[src/rtl/adpll_pkg.sv]
// Shared definitions for the ADPLL phase/frequency detector.
//   pd_state_e : detector FSM states (idle, reference leading, feedback leading)
//   err_sat    : clamps a magnitude to the signed error range and applies the sign.
//                The most negative code is never produced, so the error range is
//                symmetric about zero.
package adpll_pkg;

    typedef enum logic [1:0] {
        ST_IDLE     = 2'd0,
        ST_REF_LEAD = 2'd1,
        ST_FB_LEAD  = 2'd2
    } pd_state_e;

    function automatic int err_sat(input int width, input int magnitude, input logic negative);
        int err_max;
        int mag;
        err_max = (1 << (width - 1)) - 1;
        mag     = (magnitude > err_max) ? err_max : magnitude;
        return negative ? -mag : mag;
    endfunction

endpackage

[src/rtl/edge_sync.sv]
// Synchronizes an asynchronous clock-like input into the clk domain and
// produces a registered one-cycle pulse for each rising edge.
//   clk     : sampling clock
//   srst    : synchronous active-high reset, clears the whole chain
//   async_i : asynchronous input
//   rise_o  : one-cycle pulse, SYNC_STAGES+1 cycles after a rise that meets setup
module edge_sync #(
    parameter int SYNC_STAGES = 2
) (
    input  logic clk,
    input  logic srst,
    input  logic async_i,
    output logic rise_o
);

    logic [SYNC_STAGES-1:0] sync_q;
    logic [SYNC_STAGES-1:0] sync_d;
    logic                   dly_q;
    logic                   dly_d;
    logic                   rise_q;
    logic                   rise_d;

    assign sync_d[0] = async_i;

    generate
        for (genvar gi = 1; gi < SYNC_STAGES; gi++) begin : g_chain
            assign sync_d[gi] = sync_q[gi-1];
        end
    endgenerate

    // The delayed copy of the last stage turns a level into a single-cycle rise pulse.
    always_comb begin
        dly_d  = sync_q[SYNC_STAGES-1];
        rise_d = sync_q[SYNC_STAGES-1] & ~dly_q;
    end

    always_ff @(posedge clk) begin
        if (srst) begin
            sync_q <= '0;
            dly_q  <= 1'b0;
            rise_q <= 1'b0;
        end else begin
            sync_q <= sync_d;
            dly_q  <= dly_d;
            rise_q <= rise_d;
        end
    end

    assign rise_o = rise_q;

endmodule

[src/rtl/phase_error_detector.sv]
// Counter-based phase/frequency detector feeding the loop filter.
// Measures the gen_clk distance between synchronized reference and feedback
// rising edges and emits one signed, saturated error impulse per measurement.
//   gen_clk_i     : system clock
//   reset_i       : synchronous active-high reset
//   enable_i      : measurement enable (low forces idle, clears lock)
//   ref_clk_i     : reference clock, asynchronous
//   fb_clk_i      : DCO feedback clock, asynchronous
//   error_o       : signed error impulse (positive when reference leads)
//   error_valid_o : high only on the cycle error_o carries a measurement
//   slip_o        : one-cycle pulse on timeout or a repeated leading edge
//   lock_o        : high after LOCK_COUNT consecutive small errors
module phase_error_detector #(
    parameter int ERROR_WIDTH    = 8,
    parameter int SYNC_STAGES    = 2,
    parameter int LOCK_TOL       = 2,
    parameter int LOCK_COUNT     = 16,
    parameter int LOCK_CNT_WIDTH = 5
) (
    input  logic                          gen_clk_i,
    input  logic                          reset_i,
    input  logic                          enable_i,
    input  logic                          ref_clk_i,
    input  logic                          fb_clk_i,
    output logic signed [ERROR_WIDTH-1:0] error_o,
    output logic                          error_valid_o,
    output logic                          slip_o,
    output logic                          lock_o
);
    import adpll_pkg::*;

    localparam int ERR_MAX = (1 << (ERROR_WIDTH - 1)) - 1;
    localparam int CNT_W   = ERROR_WIDTH - 1;

    logic rise_ref;
    logic rise_fb;

    edge_sync #(.SYNC_STAGES(SYNC_STAGES)) u_ref_sync (
        .clk     (gen_clk_i),
        .srst    (reset_i),
        .async_i (ref_clk_i),
        .rise_o  (rise_ref)
    );

    edge_sync #(.SYNC_STAGES(SYNC_STAGES)) u_fb_sync (
        .clk     (gen_clk_i),
        .srst    (reset_i),
        .async_i (fb_clk_i),
        .rise_o  (rise_fb)
    );

    pd_state_e                    state_q, state_d;
    logic [CNT_W-1:0]             cnt_q, cnt_d;
    logic [LOCK_CNT_WIDTH-1:0]    run_q, run_d;
    logic signed [ERROR_WIDTH-1:0] error_q, error_d;
    logic                         valid_q, valid_d;
    logic                         slip_q, slip_d;
    logic                         lock_q, lock_d;

    logic emit;
    logic emit_neg;
    logic emit_slip;
    int   emit_mag;
    int   err_full;
    logic lead_neg;
    logic own_edge;
    logic other_edge;

    always_comb begin
        state_d    = state_q;
        cnt_d      = cnt_q;
        run_d      = run_q;
        error_d    = '0;
        valid_d    = 1'b0;
        slip_d     = 1'b0;
        emit       = 1'b0;
        emit_neg   = 1'b0;
        emit_slip  = 1'b0;
        emit_mag   = 0;
        err_full   = 0;
        lead_neg   = 1'b0;
        own_edge   = 1'b0;
        other_edge = 1'b0;

        if (!enable_i) begin
            state_d = ST_IDLE;
            cnt_d   = '0;
            run_d   = '0;
        end else begin
            case (state_q)
                ST_IDLE: begin
                    cnt_d = '0;
                    if (rise_ref && rise_fb) begin
                        emit = 1'b1;
                    end else if (rise_ref) begin
                        state_d = ST_REF_LEAD;
                    end else if (rise_fb) begin
                        state_d = ST_FB_LEAD;
                    end
                end
                ST_REF_LEAD, ST_FB_LEAD: begin
                    // Both lead states share one path; only the sign and
                    // which source counts as "own" differ.
                    lead_neg   = (state_q == ST_FB_LEAD);
                    own_edge   = lead_neg ? rise_fb : rise_ref;
                    other_edge = lead_neg ? rise_ref : rise_fb;
                    emit_neg   = lead_neg;
                    cnt_d      = cnt_q + 1'b1;
                    if (own_edge) begin
                        // Second edge from the leading source: a slip, restart timing.
                        emit      = 1'b1;
                        emit_slip = 1'b1;
                        emit_mag  = ERR_MAX;
                        cnt_d     = '0;
                    end else if (other_edge) begin
                        emit     = 1'b1;
                        emit_mag = int'(cnt_q) + 1;
                        state_d  = ST_IDLE;
                        cnt_d    = '0;
                    end else if (cnt_q == CNT_W'(ERR_MAX - 1)) begin
                        // This cycle would be distance ERR_MAX with no closing edge.
                        emit      = 1'b1;
                        emit_slip = 1'b1;
                        emit_mag  = ERR_MAX;
                        state_d   = ST_IDLE;
                        cnt_d     = '0;
                    end
                end
                default: begin
                    state_d = ST_IDLE;
                    cnt_d   = '0;
                end
            endcase

            if (emit) begin
                err_full = err_sat(ERROR_WIDTH, emit_mag, emit_neg);
                error_d  = err_full[ERROR_WIDTH-1:0];
                valid_d  = 1'b1;
                slip_d   = emit_slip;
                if (!emit_slip && emit_mag <= LOCK_TOL) begin
                    run_d = (run_q == LOCK_CNT_WIDTH'(LOCK_COUNT)) ? run_q : run_q + 1'b1;
                end else begin
                    run_d = '0;
                end
            end
        end

        lock_d = (run_d == LOCK_CNT_WIDTH'(LOCK_COUNT));
    end

    always_ff @(posedge gen_clk_i) begin
        if (reset_i) begin
            state_q <= ST_IDLE;
            cnt_q   <= '0;
            run_q   <= '0;
            error_q <= '0;
            valid_q <= 1'b0;
            slip_q  <= 1'b0;
            lock_q  <= 1'b0;
        end else begin
            state_q <= state_d;
            cnt_q   <= cnt_d;
            run_q   <= run_d;
            error_q <= error_d;
            valid_q <= valid_d;
            slip_q  <= slip_d;
            lock_q  <= lock_d;
        end
    end

    assign error_o       = error_q;
    assign error_valid_o = valid_q;
    assign slip_o        = slip_q;
    assign lock_o        = lock_q;

endmodule
[config.mk]
export PLATFORM = ihp-sg13g2
export DESIGN_NAME = phase_error_detector
export DESIGN_NICKNAME = d
export VERILOG_FILES = /design/src/rtl/adpll_pkg.sv /design/src/rtl/edge_sync.sv /design/src/rtl/phase_error_detector.sv
export SDC_FILE = /design/constraint.sdc
export NUM_CORES = 1
export LEC_CHECK = 0
export ABC_CLOCK_PERIOD_IN_PS = 1550
export BUFFER_PORTS_ARGS = -buffer_cell sg13g2_buf_2
export CORE_MARGIN = 22
export CORE_UTILIZATION = 40
export DETAILED_ROUTE_END_ITERATION = 10
export GPL_TIMING_DRIVEN = 0
export PLACE_DENSITY = 0.67
export SLEW_MARGIN = 5
export SYNTH_ARGS = -nofsm -noshare
export SYNTH_HDL_FRONTEND = slang
export SYNTH_SLANG_ARGS = --single-unit
[constraint.sdc]
create_clock -name gen_clk_i -period 1.55 [get_ports gen_clk_i]
set_input_delay 0.31 -clock gen_clk_i [delete_from_list [all_inputs] [get_ports gen_clk_i]]
set_output_delay 0.31 -clock gen_clk_i [all_outputs]
set_load 0.005 [all_outputs]
==> results of run 1 <==
[cell families (layout without fill, tap and decap cells)]
logic type,count (synthesis),in the layout,synth area share
buffers and inverters,17,59,0.0367
other,1,33,0.00226
DFF,33,33,0.503
and+or+nand+nor,88,88,0.246
xor gates and xnor gates,11,11,0.0496
AOI/OAI and AO/OA,48,48,0.146
muxes,3,3,0.0169
[cells in the mapped netlist (4+ instances only)]
| cell type | count |
|---|---|
| dfrbpq_1 | 33 |
| nor2_1 | 23 |
| a21oi_1 | 20 |
| o21ai_1 | 18 |
| nor2b_1 | 13 |
| nand2_1 | 10 |
| inv_1 | 9 |
| nand2b_1 | 8 |
| xnor2_1 | 8 |
| nand3_1 | 7 |
| nor3_1 | 6 |
| a22oi_1 | 5 |
| buf_1 | 5 |
| nor4_1 | 4 |
[power breakdown]
part	internal [W]	switching [W]
registers	0.00116	0.00000216
logic	0.0000147	0.0000269
clock network	0.000226	0.000212
total	0.00140	0.000241
[worst max path at each step]
stage                from        to  slack [ns]  cells past startpoint
3_3_place_gp     cnt_q[2]    lock_o        0.12                      7
5_1_grt        state_q[0]  run_q[2]       0.002                     10
6_report         cnt_q[0]    lock_o        0.10                      7
2_1_floorplan    cnt_q[2]    lock_o        0.27                      7
4_1_cts        state_q[1]  run_q[2]        0.03                     10
3_5_place_dp   state_q[1]    lock_o       -0.05                      9
[stage by stage]
step | total power, W | utilization
global placement | 0.00121 | 0.462
floorplan | 0.00120 | -
finish | 0.00164 | 0.497
global route | 0.00170 | 0.497
CTS | 0.00166 | 0.491
detailed placement | 0.00121 | 0.468
[registers in the layout, summed over array words and instances, names as in the netlist]
register / flops
cnt_q: 7
error_o: 8
error_valid_o: 1
lock_o: 1
run_q: 5
slip_o: 1
state_q: 2
u_fb_sync.dly_q: 1
u_fb_sync.rise_o: 1
u_fb_sync.sync_q: 2
u_ref_sync.dly_q: 1
u_ref_sync.rise_o: 1
u_ref_sync.sync_q: 2
[area by class of cell]
| class | count | area [um^2] |
|---|---|---|
| Multi-Input combinational cell | 150 | 1490 |
| Sequential cell | 33 | 1620 |
| Clock buffer | 9 | 131 |
| Clock inverter | 7 | 38.1 |
| Timing Repair Buffer | 26 | 221 |
| Tie cell | 33 | 240 |
| Buffer | 8 | 68.9 |
| Inverter | 9 | 49.0 |
| Fill cell | 472 | 3900 |
[cell usage in the layout, fill, tap and decap left out]
master / instances
nor2b_2: 4
a21o_1: 1
nand4_1: 3
and3_1: 1
or3_1: 1
a21oi_1: 20
inv_1: 16
nand3b_1: 3
xnor2_1: 8
nand2_1: 10
dfrbpq_1: 32
buf_4: 10
a22oi_1: 5
nor2b_1: 10
buf_1: 13
and3_2: 1
a221oi_1: 3
nand2b_1: 8
nor2_2: 1
nor3_2: 2
and2_1: 2
nor4_1: 4
xor2_1: 3
buf_2: 20
nor3_1: 5
and4_1: 1
a21oi_2: 1
o21ai_1: 18
nor2_1: 23
or2_1: 2
dfrbpq_2: 1
tiehi: 33
mux2_1: 3
nand3_1: 7
[layer usage]
metal	vias to the layer above	global-route usage	routed length [um]
Metal5	-	0	0
Metal4	0	0	286
Metal3	47	0.0669	2300
Metal2	670	0.115	2680
Metal1	830	-	-
[timing repair]
action	in CTS	in global routing
endpoints found under the setup margin	5	8
hold buffers	0	0
setup buffers	2	3
gates resized for setup	1	7
pin swaps	0	2
==> out/qor.log, run 1 <==
[setup_path] critical setup path kind reg -> reg
[synth] share of synthesized area occupied by flip-flops and latches 0.503
[route] number of optimization iterations in the first detailed-route pass 4
[run_status] result of the run complete, no violations
[setup_path] data required time at the worst endpoint 1.64 ns
[setup_path] Register-to-Register Setup Slack 0.10 ns
[cells_and_area] Antenna diodes 0
[setup_path] delay of the slowest cell on the worst path 0.23 ns
[grt] antenna violations before repair 0
[synth] top post-synthesis cells by area dfrbpq_1 (50%), a21oi_1 (5.6%), nor2_1 (5.2%)
[grt] maximum number of pins on one net before global-route repair 9
[sta] total count of max-transition violations in the final report 0
[setup_path] CP arrival 1.54 ns
[route] DRC violation count after routing 0
[clocking] total number of clock tree sinks 33
[power_and_ir_drop] Leak Pwr 256 nW
[placed_design] PortBufs 15
[setup_path] Critical Path Source Type register
[sta] slew at the pin closest to its max-slew limit 0.312 ns
[flow_run] total of max-cap violations 0
[synth] count of mapped cells out of synthesis 201
[sta] Max transition margin 0.876
[sta] pins over their fanout limit 0
[setup_path] Max FO, Critical Path 8
[sta] setup violation total in the final timing report 0
[synth] Synth Register Bits 33
[grt] wire length of the first global-routing pass 8.76 mm
[clocking] clock tree from TritonCTS done
[setup_path] cell with the biggest individual delay on the critical path o21ai_1
[placed_design] placed standard-cell area 0.00363 mm^2
[route] post-detailed-route wirelength per cell 19.2 um
[cells_and_area] cell area after layout 0.00386 mm^2
[setup_path] cell-by-cell trace of the critical path buf_2 > nand3b_1 > o21ai_1 > and3_2 > and4_1 > a21oi_2 > nor3_2
[synth] Syn Std Cell Area 0.00322 mm^2
[route] Post-Route WL 5.27 mm
[setup_path] reg2reg end lock_o
[cells_and_area] synth-to-layout area growth 20.0%
[grt] GR Overflow Total 0
[hold_path] endpoint of the worst hold path u_fb_sync.rise_o
[floorplanning] Die Height 134 um
[clocking] clock buffer depth 2
[route] count of antenna-violating nets left after detailed routing 0
[route] number of design-rule violations left by the first detailed-router iteration 101
[sta] fraction of the cycle the final worst path needs 0.934
[floorplanning] Site Rows 23
[clocking] CTS Root Cell buf_4
[sta] fmax 691 MHz
[route] total via count in the routed design 1547
[floorplanning] io pins 16
[placed_design] placed wire-length estimate after detailed placement 3.78 mm
[synth] commonest register cell after synthesis dfrbpq_1
[floorplanning] inserted tap cell count 0
[floorplanning] placeable core region 0.00776 mm^2
[synth] area fraction of the dominant cell type after synthesis 0.503
[sta] Final min period 1.45 ns
[placed_design] routability congestion estimate from global placement 0.472
[power_and_ir_drop] Peak VDD IR 0.00324 V
[setup_path] worst path buffer plus inverter count 1
[sta] final sum of negative setup slack 0 ns
[synth] warnings from Yosys 1
[clocking] H-tree depth 3
[placed_design] number of placed cells counting well taps 254
[route] routed vias/inst 5.63
[sta] largest clock skew in the final design 0.00552 ns
[clocking] worst-skew pair later-pin latency 0.22 ns
[sta] setup repair after global routing missed its margin no
[setup_path] cell family with the largest share of critical-path delay simple AND/OR/NAND/NOR gates
[setup_path] kind of end point of the critical path register
[hold_path] number of stages on the worst hold path 1
[cells_and_area] Net count, final 275
[sta] Hold Worst Slack 0.226 ns
[cells_and_area] layout cell share with drive strength beyond 1 0.145
[setup_path] beginning of the worst register-to-register path cnt_q[0]
[synth] area leader, netlist dfrbpq_1
[synth] Unique masters post-synth 33
[grt] total routing resource utilization after global routing 0.0439
[clocking] number of buffers inserted during clock tree synthesis 9
[synth] Mean Syn Cell Area 16.0 um^2
[floorplanning] Die Footprint 0.0179 mm^2
[placed_design] setup slack after placement -0.0526 ns
[cells_and_area] Final Instance Count excl. Fillers 275
[floorplanning] effective utilization at floorplan 0.414
[floorplanning] Die Span X 134 um
[sta] hold violation count in the final report 0
[clocking] clock-pin transition on the worst setup and hold timing paths 0.04 ns
[sta] least setup slack across all paths after layout 0.102 ns
[power_and_ir_drop] areal power density over the cells 425 mW/mm^2
[grt] via count of the first global-routing pass 1519
[hold_path] Hold Path Origin u_fb_sync.dly_q
[setup_path] depth of the most critical reg-to-reg path 7
[hold_path] Min-Delay Path Class reg -> reg
No activity file was read; power rests on OpenSTA's default activity.
==> run 2, diff against run 1 <==
--- a/config.mk
+++ b/config.mk
@@ -5,6 +5,7 @@
 export SDC_FILE = /design/constraint.sdc
 export NUM_CORES = 1
 export LEC_CHECK = 0
+export ABC_AREA = 1
 export ABC_CLOCK_PERIOD_IN_PS = 1550
 export BUFFER_PORTS_ARGS = -buffer_cell sg13g2_buf_2
 export CORE_MARGIN = 22
==> run 2 against run 1 <==
Net effect: first-iteration DRC count fell by 30%; via count is 10% lower; clock power is essentially flat; critical endpoint is now error_o[6]; worst setup slack better by 0.023 ns; count of clock-buffer cells in the layout unchanged; largest cell class unchanged; sequential power about the same.
==> out/qor.log, run 2 <==
[run_status] result of the run complete, no violations [unchanged]
[cells_and_area] Net count, final 283 [was 275]
[grt] via count of the first global-routing pass 1362 [was 1519]
[route] sum of routed wire segments on Metal2 2.64 mm [was 2.68 mm]
[synth] count of mapped cells out of synthesis 209 [was 201]
[floorplanning] Die Footprint 0.0176 mm^2 [was 0.0179 mm^2]
[power_and_ir_drop] Peak VDD IR 0.00412 V [was 0.00324 V]
[hold_path] endpoint of the worst hold path run_q[0] [was u_fb_sync.rise_o]
[floorplanning] Site Rows 23 [unchanged]
[placed_design] routability congestion estimate from global placement 0.495 [was 0.472]
[synth] Syn Std Cell Area 0.00314 mm^2 [was 0.00322 mm^2]
[synth] top post-synthesis cells by area dfrbpq_1 (52%), nand2_1 (7.4%), nor2_1 (6.9%) [was dfrbpq_1 (50%), a21oi_1 (5.6%), nor2_1 (5.2%)]
[setup_path] kind of end point of the critical path register [unchanged]
[clocking] clock tree from TritonCTS done [unchanged]
[cells_and_area] Layout fillers 489 [was 472]
[setup_path] reg2reg end error_o[6] [was lock_o]
[clocking] number of buffers inserted during clock tree synthesis 9 [unchanged]
[cells_and_area] number of flip-flops under the largest register name 8 [unchanged]
[placed_design] placed wire-length estimate after detailed placement 3.54 mm [was 3.78 mm]
[grt] antenna violations before repair 0 [unchanged]
[power_and_ir_drop] Leak Pwr 252 nW [was 256 nW]
[route] Metal3 WL 1.88 mm [was 2.30 mm]
[route] Post-Route WL 4.57 mm [was 5.27 mm]
[synth] area fraction of the dominant cell type after synthesis 0.516 [was 0.503]
[cells_and_area] most common library cell in the layout ignoring fill and taps tiehi [unchanged]
[flow_run] total of max-cap violations 0 [unchanged]
[synth] most repeated cell in the gate-level netlist after synthesis dfrbpq_1 [unchanged]
[route] Metal4 wire length 52 um [was 286 um]
[cells_and_area] layout cell share with drive strength beyond 1 0.216 [was 0.145]
[hold_path] Hold Path Origin reset_i [was u_fb_sync.dly_q]
[clocking] CTS Root Cell buf_4 [unchanged]
[route] routed vias/inst 4.92 [was 5.63]
[route] total via count in the routed design 1392 [was 1547]
[clocking] total number of clock tree sinks 33 [unchanged]
[clocking] H-tree depth 3 [unchanged]
[hold_path] Min-Delay Path Class in -> reg [was reg -> reg]
[sta] final sum of negative setup slack 0 ns [unchanged]
[sta] hold violation count in the final report 0 [unchanged]
[floorplanning] Die Span X 133 um [was 134 um]
[sta] largest clock skew in the final design 0.00446 ns [was 0.00552 ns]
[synth] warnings from Yosys 1 [unchanged]
[setup_path] data required time at the worst endpoint 1.67 ns [was 1.64 ns]
[sta] fmax 702 MHz [was 691 MHz]
[sta] least setup slack across all paths after layout 0.125 ns [was 0.102 ns]
[synth] Synth Register Bits 33 [unchanged]
[route] count of antenna-violating nets left after detailed routing 0 [unchanged]
[setup_path] Register-to-Register Setup Slack 0.13 ns [was 0.10 ns]
[setup_path] critical setup path kind reg -> reg [unchanged]
[synth] share of synthesized area occupied by flip-flops and latches 0.516 [was 0.503]
[route] number of optimization iterations in the first detailed-route pass 4 [unchanged]
[setup_path] Critical Path Source Type register [unchanged]
[floorplanning] io pins 16 [unchanged]
[cells_and_area] Antenna diodes 0 [unchanged]
[grt] wire length of the first global-routing pass 7.69 mm [was 8.76 mm]
[floorplanning] inserted tap cell count 0 [unchanged]
[hold_path] number of stages on the worst hold path 2 [was 1]
[synth] most frequent cells after synthesis dfrbpq_1 (33), nand2_1 (32), nor2_1 (30) [was dfrbpq_1 (33), nor2_1 (23), a21oi_1 (20)]
[sta] slew at the pin closest to its max-slew limit 0.239 ns [was 0.312 ns]
[synth] Unique masters post-synth 25 [was 33]
[route] number of design-rule violations left by the first detailed-router iteration 71 [was 101]
[grt] GR Overflow Total 0 [unchanged]
[cells_and_area] most frequent cells in the layout tiehi (33), nor2_1 (30), inv_1 (29) [was tiehi (33), dfrbpq_1 (32), nor2_1 (23)]
[placed_design] setup slack after placement 0.0136 ns [was -0.0526 ns]
[power_and_ir_drop] areal power density over the cells 443 mW/mm^2 [was 425 mW/mm^2]
[grt] maximum number of pins on one net before global-route repair 9 [unchanged]
[sta] fraction of the cycle the final worst path needs 0.919 [was 0.934]
[route] DRC violation count after routing 0 [unchanged]
[synth] area leader, netlist dfrbpq_1 [unchanged]
[sta] setup violation total in the final timing report 0 [unchanged]
[setup_path] beginning of the worst register-to-register path state_q[0] [was cnt_q[0]]
[sta] pins over their fanout limit 0 [unchanged]
[sta] total count of max-transition violations in the final report 0 [unchanged]
[route] post-detailed-route wirelength per cell 16.1 um [was 19.2 um]
[floorplanning] effective utilization at floorplan 0.408 [was 0.414]
[setup_path] depth of the most critical reg-to-reg path 13 [was 7]
[floorplanning] placeable core region 0.00768 mm^2 [was 0.00776 mm^2]
[clocking] clock buffer depth 2 [unchanged]
[clocking] worst-skew pair later-pin latency 0.23 ns [was 0.22 ns]
[floorplanning] Die Height 133 um [was 134 um]
[grt] total routing resource utilization after global routing 0.0405 [was 0.0439]
[clocking] count of hold buffers inserted by post-cts repair 0 [unchanged]
[placed_design] PortBufs 15 [unchanged]
[synth] commonest register cell after synthesis dfrbpq_1 [unchanged]
[cells_and_area] synth-to-layout area growth 20.5% [was 20.0%]
[sta] Final min period 1.42 ns [was 1.45 ns]
[setup_path] CP arrival 1.54 ns [about the same]
[synth] Mean Syn Cell Area 15.0 um^2 [was 16.0 um^2]
[clocking] clock-pin transition on the worst setup and hold timing paths 0.04 ns [about the same]
[sta] Max transition margin 0.905 [was 0.876]
[setup_path] Max FO, Critical Path 4 [was 8]
==> run 2: cell count changes after synthesis, sizes merged, moves of 6 or more <==
cell | previous run | this run
nand3 | 7 | 15
inv | 9 | 26
nor2b | 14 | 8
nor2 | 24 | 35
o21ai | 18 | 6
buf | 8 | 2
a21oi | 21 | 12
nand2 | 10 | 44
==> run 2: stage by stage <==
| stage | total power (W) | cell area, um^2 | utilization | hold WS [ns] | std cells |
|---|---|---|---|---|---|
| floorplan | 0.00123 | 3370 | - | 0.221 | 241 |
| CTS | 0.00169 | 3680 | 0.479 | 0.207 | 273 |
| global placement | 0.00124 | 3500 | 0.456 | 0.226 | 256 |
| global route | 0.00174 | 3780 | 0.492 | 0.192 | 283 |
| finish | 0.00167 | 3780 | 0.492 | 0.214 | 283 |
| detailed placement | 0.00125 | 3510 | 0.457 | 0.231 | 257 |
==> run 2: kinds of logic after synthesis <==
group | synth area share
buffers and inverters | 0.0544
XOR/XNOR | 0.0370
AND/OR/NAND/NOR | 0.335
other | 0.00231
flip-flops | 0.516
AO/OA/AOI/OAI | 0.0555
==> run 2: worst max-delay path: stages (launching register included) <==
cell      delay [ns]
dfrbpq_2        0.21
inv_2           0.05
nand2_2         0.07
nand2_2         0.04
nand2_2         0.08
nand2_1         0.08
nand2_2         0.07
nand2_2         0.06
nand4_1         0.17
nor3_2          0.16
nand3_1         0.13
nand2_1         0.06
nand2b_2        0.04
nor2b_2         0.08
==> run 2: area by class of cell <==
cell class / instances / area [um^2] / area share
Buffer: 2 / 14.5 / 0.00384
Sequential cell: 33 / 1630 / 0.430
Timing Repair Buffer: 26 / 218 / 0.0576
Clock inverter: 7 / 38.1 / 0.0101
Multi-Input combinational cell: 147 / 1360 / 0.359
Inverter: 26 / 156 / 0.0413
Clock buffer: 9 / 131 / 0.0346
Tie cell: 33 / 240 / 0.0634
==> run 2: repair_timing <==
| item | 4_1_cts | 5_1_grt |
|---|---|---|
| setup endpoints to repair | 0 | 8 |
| setup buffers | 0 | 10 |
| resized for setup | 0 | 10 |
| endpoints found under the hold margin | 0 | 0 |
==> run 2: worst max path at each step <==
| stage | from | to | slack, ns | cells past startpoint |
|---|---|---|---|---|
| after floorplan | state_q[1] | lock_o | 0.21 | 13 |
| after global placement | state_q[1] | lock_o | 0.02 | 13 |
| after detailed placement | state_q[1] | lock_o | 0.01 | 13 |
| after CTS | state_q[1] | lock_o | 0.002 | 13 |
| after global routing | state_q[0] | error_o[6] | -0.006 | 13 |
| final | state_q[0] | error_o[6] | 0.13 | 13 |
==> run 2: report_power, final <==
part	switching (W)	internal, W	total (W)
combinational	0.0000445	0.0000227	0.0000673
clock	0.000210	0.000226	0.000436
sequential	0.00000547	0.00116	0.00117
==> run 2: routing by layer <==
metal / vias up / share of wire / GRT usage
Metal4: 0 / 0.011 / 0
Metal5: - / 0 / 0
Metal2: 580 / 0.58 / 0.111
Metal1: 800 / - / -
Metal3: 12 / 0.41 / 0.0579
==> run 3, diff against run 2 <==
--- a/config.mk
+++ b/config.mk
@@ -5,15 +5,14 @@
 export SDC_FILE = /design/constraint.sdc
 export NUM_CORES = 1
 export LEC_CHECK = 0
-export ABC_AREA = 1
 export ABC_CLOCK_PERIOD_IN_PS = 1550
 export BUFFER_PORTS_ARGS = -buffer_cell sg13g2_buf_2
 export CORE_MARGIN = 22
 export CORE_UTILIZATION = 40
 export DETAILED_ROUTE_END_ITERATION = 10
 export GPL_TIMING_DRIVEN = 0
+export MAX_ROUTING_LAYER = Metal4
 export PLACE_DENSITY = 0.67
-export SLEW_MARGIN = 5
 export SYNTH_ARGS = -nofsm -noshare
 export SYNTH_HDL_FRONTEND = slang
 export SYNTH_SLANG_ARGS = --single-unit
==> run 3 against run 2 <==
Net effect: count of clock-buffer cells in the layout unchanged; power decreased by 1.9%; combinational power decreased by 38%; routed wire length up 16%; clock skew up 0.0011 ns; highest routed layer unchanged; largest cell class unchanged; first-iteration DRC count grew 35%.
==> out/qor.log, run 3 (synthesis gave the netlist of run 1 again) <==
[run_status] result of the run complete, no violations [unchanged]
[grt] most congested layer reported by global routing Metal2 [unchanged]
[clocking] clock buffer depth 2 [unchanged]
[setup_path] cell with the biggest individual delay on the critical path o21ai_1 [was dfrbpq_2]
[placed_design] placed wire-length estimate after detailed placement 3.78 mm [was 3.54 mm]
[floorplanning] Site Rows 23 [unchanged]
[grt] GR Overflow Total 0 [unchanged]
[hold_path] Min-Delay Path Class reg -> reg [was in -> reg]
[clocking] worst-skew pair later-pin latency 0.22 ns [was 0.23 ns]
[sta] setup violation total in the final timing report 0 [unchanged]
[power_and_ir_drop] areal power density over the cells 425 mW/mm^2 [was 443 mW/mm^2]
[route] routed vias/inst 5.68 [was 4.92]
[sta] slew at the pin closest to its max-slew limit 0.304 ns [was 0.239 ns]
[clocking] count of hold buffers inserted by post-cts repair 0 [unchanged]
[cells_and_area] synth-to-layout area growth 20.0% [was 20.5%]
[cells_and_area] Net count, final 275 [was 283]
[cells_and_area] most common library cell in the layout ignoring fill and taps tiehi [unchanged]
[setup_path] Critical Path Source Type register [unchanged]
[floorplanning] effective utilization at floorplan 0.414 [was 0.408]
[floorplanning] Die Height 134 um [was 133 um]
[route] total via count in the routed design 1561 [was 1392]
[setup_path] delay of the slowest cell on the worst path 0.23 ns [was 0.21 ns]
[placed_design] PortBufs 15 [unchanged]
[route] count of antenna-violating nets left after detailed routing 0 [unchanged]
[power_and_ir_drop] total design power 0.00164 W [was 0.00167 W]
[clocking] number of buffers inserted during clock tree synthesis 9 [unchanged]
[clocking] clock-pin transition on the worst setup and hold timing paths 0.04 ns [about the same]
[setup_path] critical setup path kind reg -> reg [unchanged]
[sta] setup repair after global routing missed its margin no
[route] post-detailed-route wirelength per cell 19.2 um [was 16.1 um]
[route] Post-Route WL 5.29 mm [was 4.57 mm]
[sta] hold violation count in the final report 0 [unchanged]
[sta] fmax 690 MHz [was 702 MHz]
[cells_and_area] cell area after layout 0.00386 mm^2 [was 0.00378 mm^2]
[setup_path] cell family with the largest share of critical-path delay simple AND/OR/NAND/NOR gates [unchanged]
[grt] Metal3 capacity usage during global routing 0.0671 [was 0.0579]
[setup_path] cell-by-cell trace of the critical path buf_2 > nand3b_1 > o21ai_1 > and3_2 > and4_1 > a21oi_2 > nor3_2 [was inv_2 > nand2_2 > nand2_2 > nand2_2 > nand2_1 > nand2_2 > nand2_2 > nand4_1 > nor3_2 > nand3_1 > nand2_1 > nand2b_2 > nor2b_2]
[placed_design] placed standard-cell area 0.00363 mm^2 [was 0.00351 mm^2]
[placed_design] routability congestion estimate from global placement 0.578 [was 0.495]
[cells_and_area] number of flip-flops under the largest register name 8 [unchanged]
[flow_run] total of max-cap violations 0 [unchanged]
[clocking] total number of clock tree sinks 33 [unchanged]
[sta] fraction of the cycle the final worst path needs 0.935 [was 0.919]
[floorplanning] placeable core region 0.00776 mm^2 [was 0.00768 mm^2]
[clocking] CTS Root Cell buf_4 [unchanged]
[route] number of optimization iterations in the first detailed-route pass 4 [unchanged]
[sta] pins over their fanout limit 0 [unchanged]
[grt] grt Metal4 use 0 [unchanged]
[setup_path] worst path buffer plus inverter count 1 [unchanged]
[clocking] clock tree from TritonCTS done [unchanged]
[route] DRC violation count after routing 0 [unchanged]
[route] Metal4 wire length 217 um [was 52 um]
[floorplanning] Die Span X 134 um [was 133 um]
[route] Metal3 WL 2.33 mm [was 1.88 mm]
[cells_and_area] layout cell share with drive strength beyond 1 0.145 [was 0.216]
[grt] Metal2 track demand over resource in global routing 0.114 [was 0.111]
[floorplanning] inserted tap cell count 0 [unchanged]
[grt] via count of the first global-routing pass 1535 [was 1362]
[sta] total count of max-transition violations in the final report 0 [unchanged]
[sta] Final min period 1.45 ns [was 1.42 ns]
[power_and_ir_drop] Peak VDD IR 0.00324 V [was 0.00412 V]
[setup_path] kind of end point of the critical path register [unchanged]
[grt] total routing resource utilization after global routing 0.0611 [was 0.0405]
[cells_and_area] area occupied by multi-input gates 0.00149 mm^2 [was 0.00136 mm^2]
[sta] Max transition margin 0.879 [was 0.905]
[cells_and_area] area taken by flip-flops and latches 0.00162 mm^2 [was 0.00163 mm^2]
[setup_path] Max FO, Critical Path 8 [was 4]
[setup_path] data required time at the worst endpoint 1.65 ns [was 1.67 ns]
[cells_and_area] Finished Core Util 0.497 [was 0.492]
[route] sum of routed wire segments on Metal2 2.74 mm [was 2.64 mm]
[route] number of design-rule violations left by the first detailed-router iteration 96 [was 71]
[sta] largest clock skew in the final design 0.00554 ns [was 0.00446 ns]
[grt] maximum number of pins on one net before global-route repair 9 [unchanged]
[cells_and_area] Layout fillers 472 [was 489]
[clocking] H-tree depth 3 [unchanged]
[setup_path] CP arrival 1.55 ns [was 1.54 ns]
[grt] antenna violations before repair 0 [unchanged]
[floorplanning] io pins 16 [unchanged]
[power_and_ir_drop] Leak Pwr 256 nW [was 252 nW]
[cells_and_area] Final Instance Count excl. Fillers 275 [was 283]
[cells_and_area] most frequent cells in the layout tiehi (33), dfrbpq_1 (32), nor2_1 (23) [was tiehi (33), nor2_1 (30), inv_1 (29)]
[cells_and_area] Antenna diodes 0 [unchanged]
[floorplanning] Die Footprint 0.0179 mm^2 [was 0.0176 mm^2]
[grt] wire length of the first global-routing pass 8.74 mm [was 7.69 mm]
[placed_design] number of placed cells counting well taps 254 [was 257]
[run 3: cell count changes in the layout (fill, tap and decap cells not counted), sizes merged, moves of 3 or more]
cell    change
inv        -17
nor4        +4
nand2      -34
nand2b      +3
nor2b       +6
nor2       -11
a221oi      +3
nand3       -8
o21ai      +12
a21oi       +9
a22oi       +4
mux2        +3
buf         +6
[run 3: final timing paths]
path	slack, ns	from	endpoint	depth (start not counted)
min	0.23	u_fb_sync.dly_q	u_fb_sync.rise_o	1
max reg2reg	0.10	cnt_q[0]	lock_o	7
max	0.10	cnt_q[0]	lock_o	7
min reg2reg	0.23	u_fb_sync.dly_q	u_fb_sync.rise_o	1
[run 3: what timing repair did]
action,4_1_cts,5_1_grt
setup buffers,2,3
resized for setup,1,7
pin swaps,0,2
setup endpoints to repair,5,8
[run 3: power by group]
part / internal [W] / switching (W)
clock: 0.000226 / 0.000212
sequential: 0.00116 / 0.00000218
combinational: 0.0000147 / 0.0000267
[run 3: worst reg2reg max path: cells and delay by family (launching register included)]
family | cells | stage delay (ns)
flops | 1 | 0.19
compound gates | 2 | 0.31
buf+inv | 1 | 0.12
simple gates | 4 | 0.71
[run 3: area by class of cell]
cell class                      count  area share
Inverter                            9      0.0127
Clock inverter                      7     0.00987
Sequential cell                    33       0.419
Timing Repair Buffer               26      0.0574
Buffer                              8      0.0179
Tie cell                           33      0.0621
Multi-Input combinational cell    150       0.387
Clock buffer                        9      0.0339
[run 3: metrics by stage]
stage / TNS [ns] / setup WS (ns) / hold slack, ns
after floorplan: 0 / 0.269 / 0.214
after global placement: 0 / 0.119 / 0.218
after detailed placement: -0.201 / -0.0526 / 0.217
after CTS: 0 / 0.0346 / 0.225
after global routing: 0 / 0.00579 / 0.210
final: 0 / 0.100 / 0.226
[run 3: layer usage]
layer	vias up	part of all wire
Metal3	43	0.44
Metal4	0	0.041
Metal5	-	0
Metal1	830	-
Metal2	688	0.52
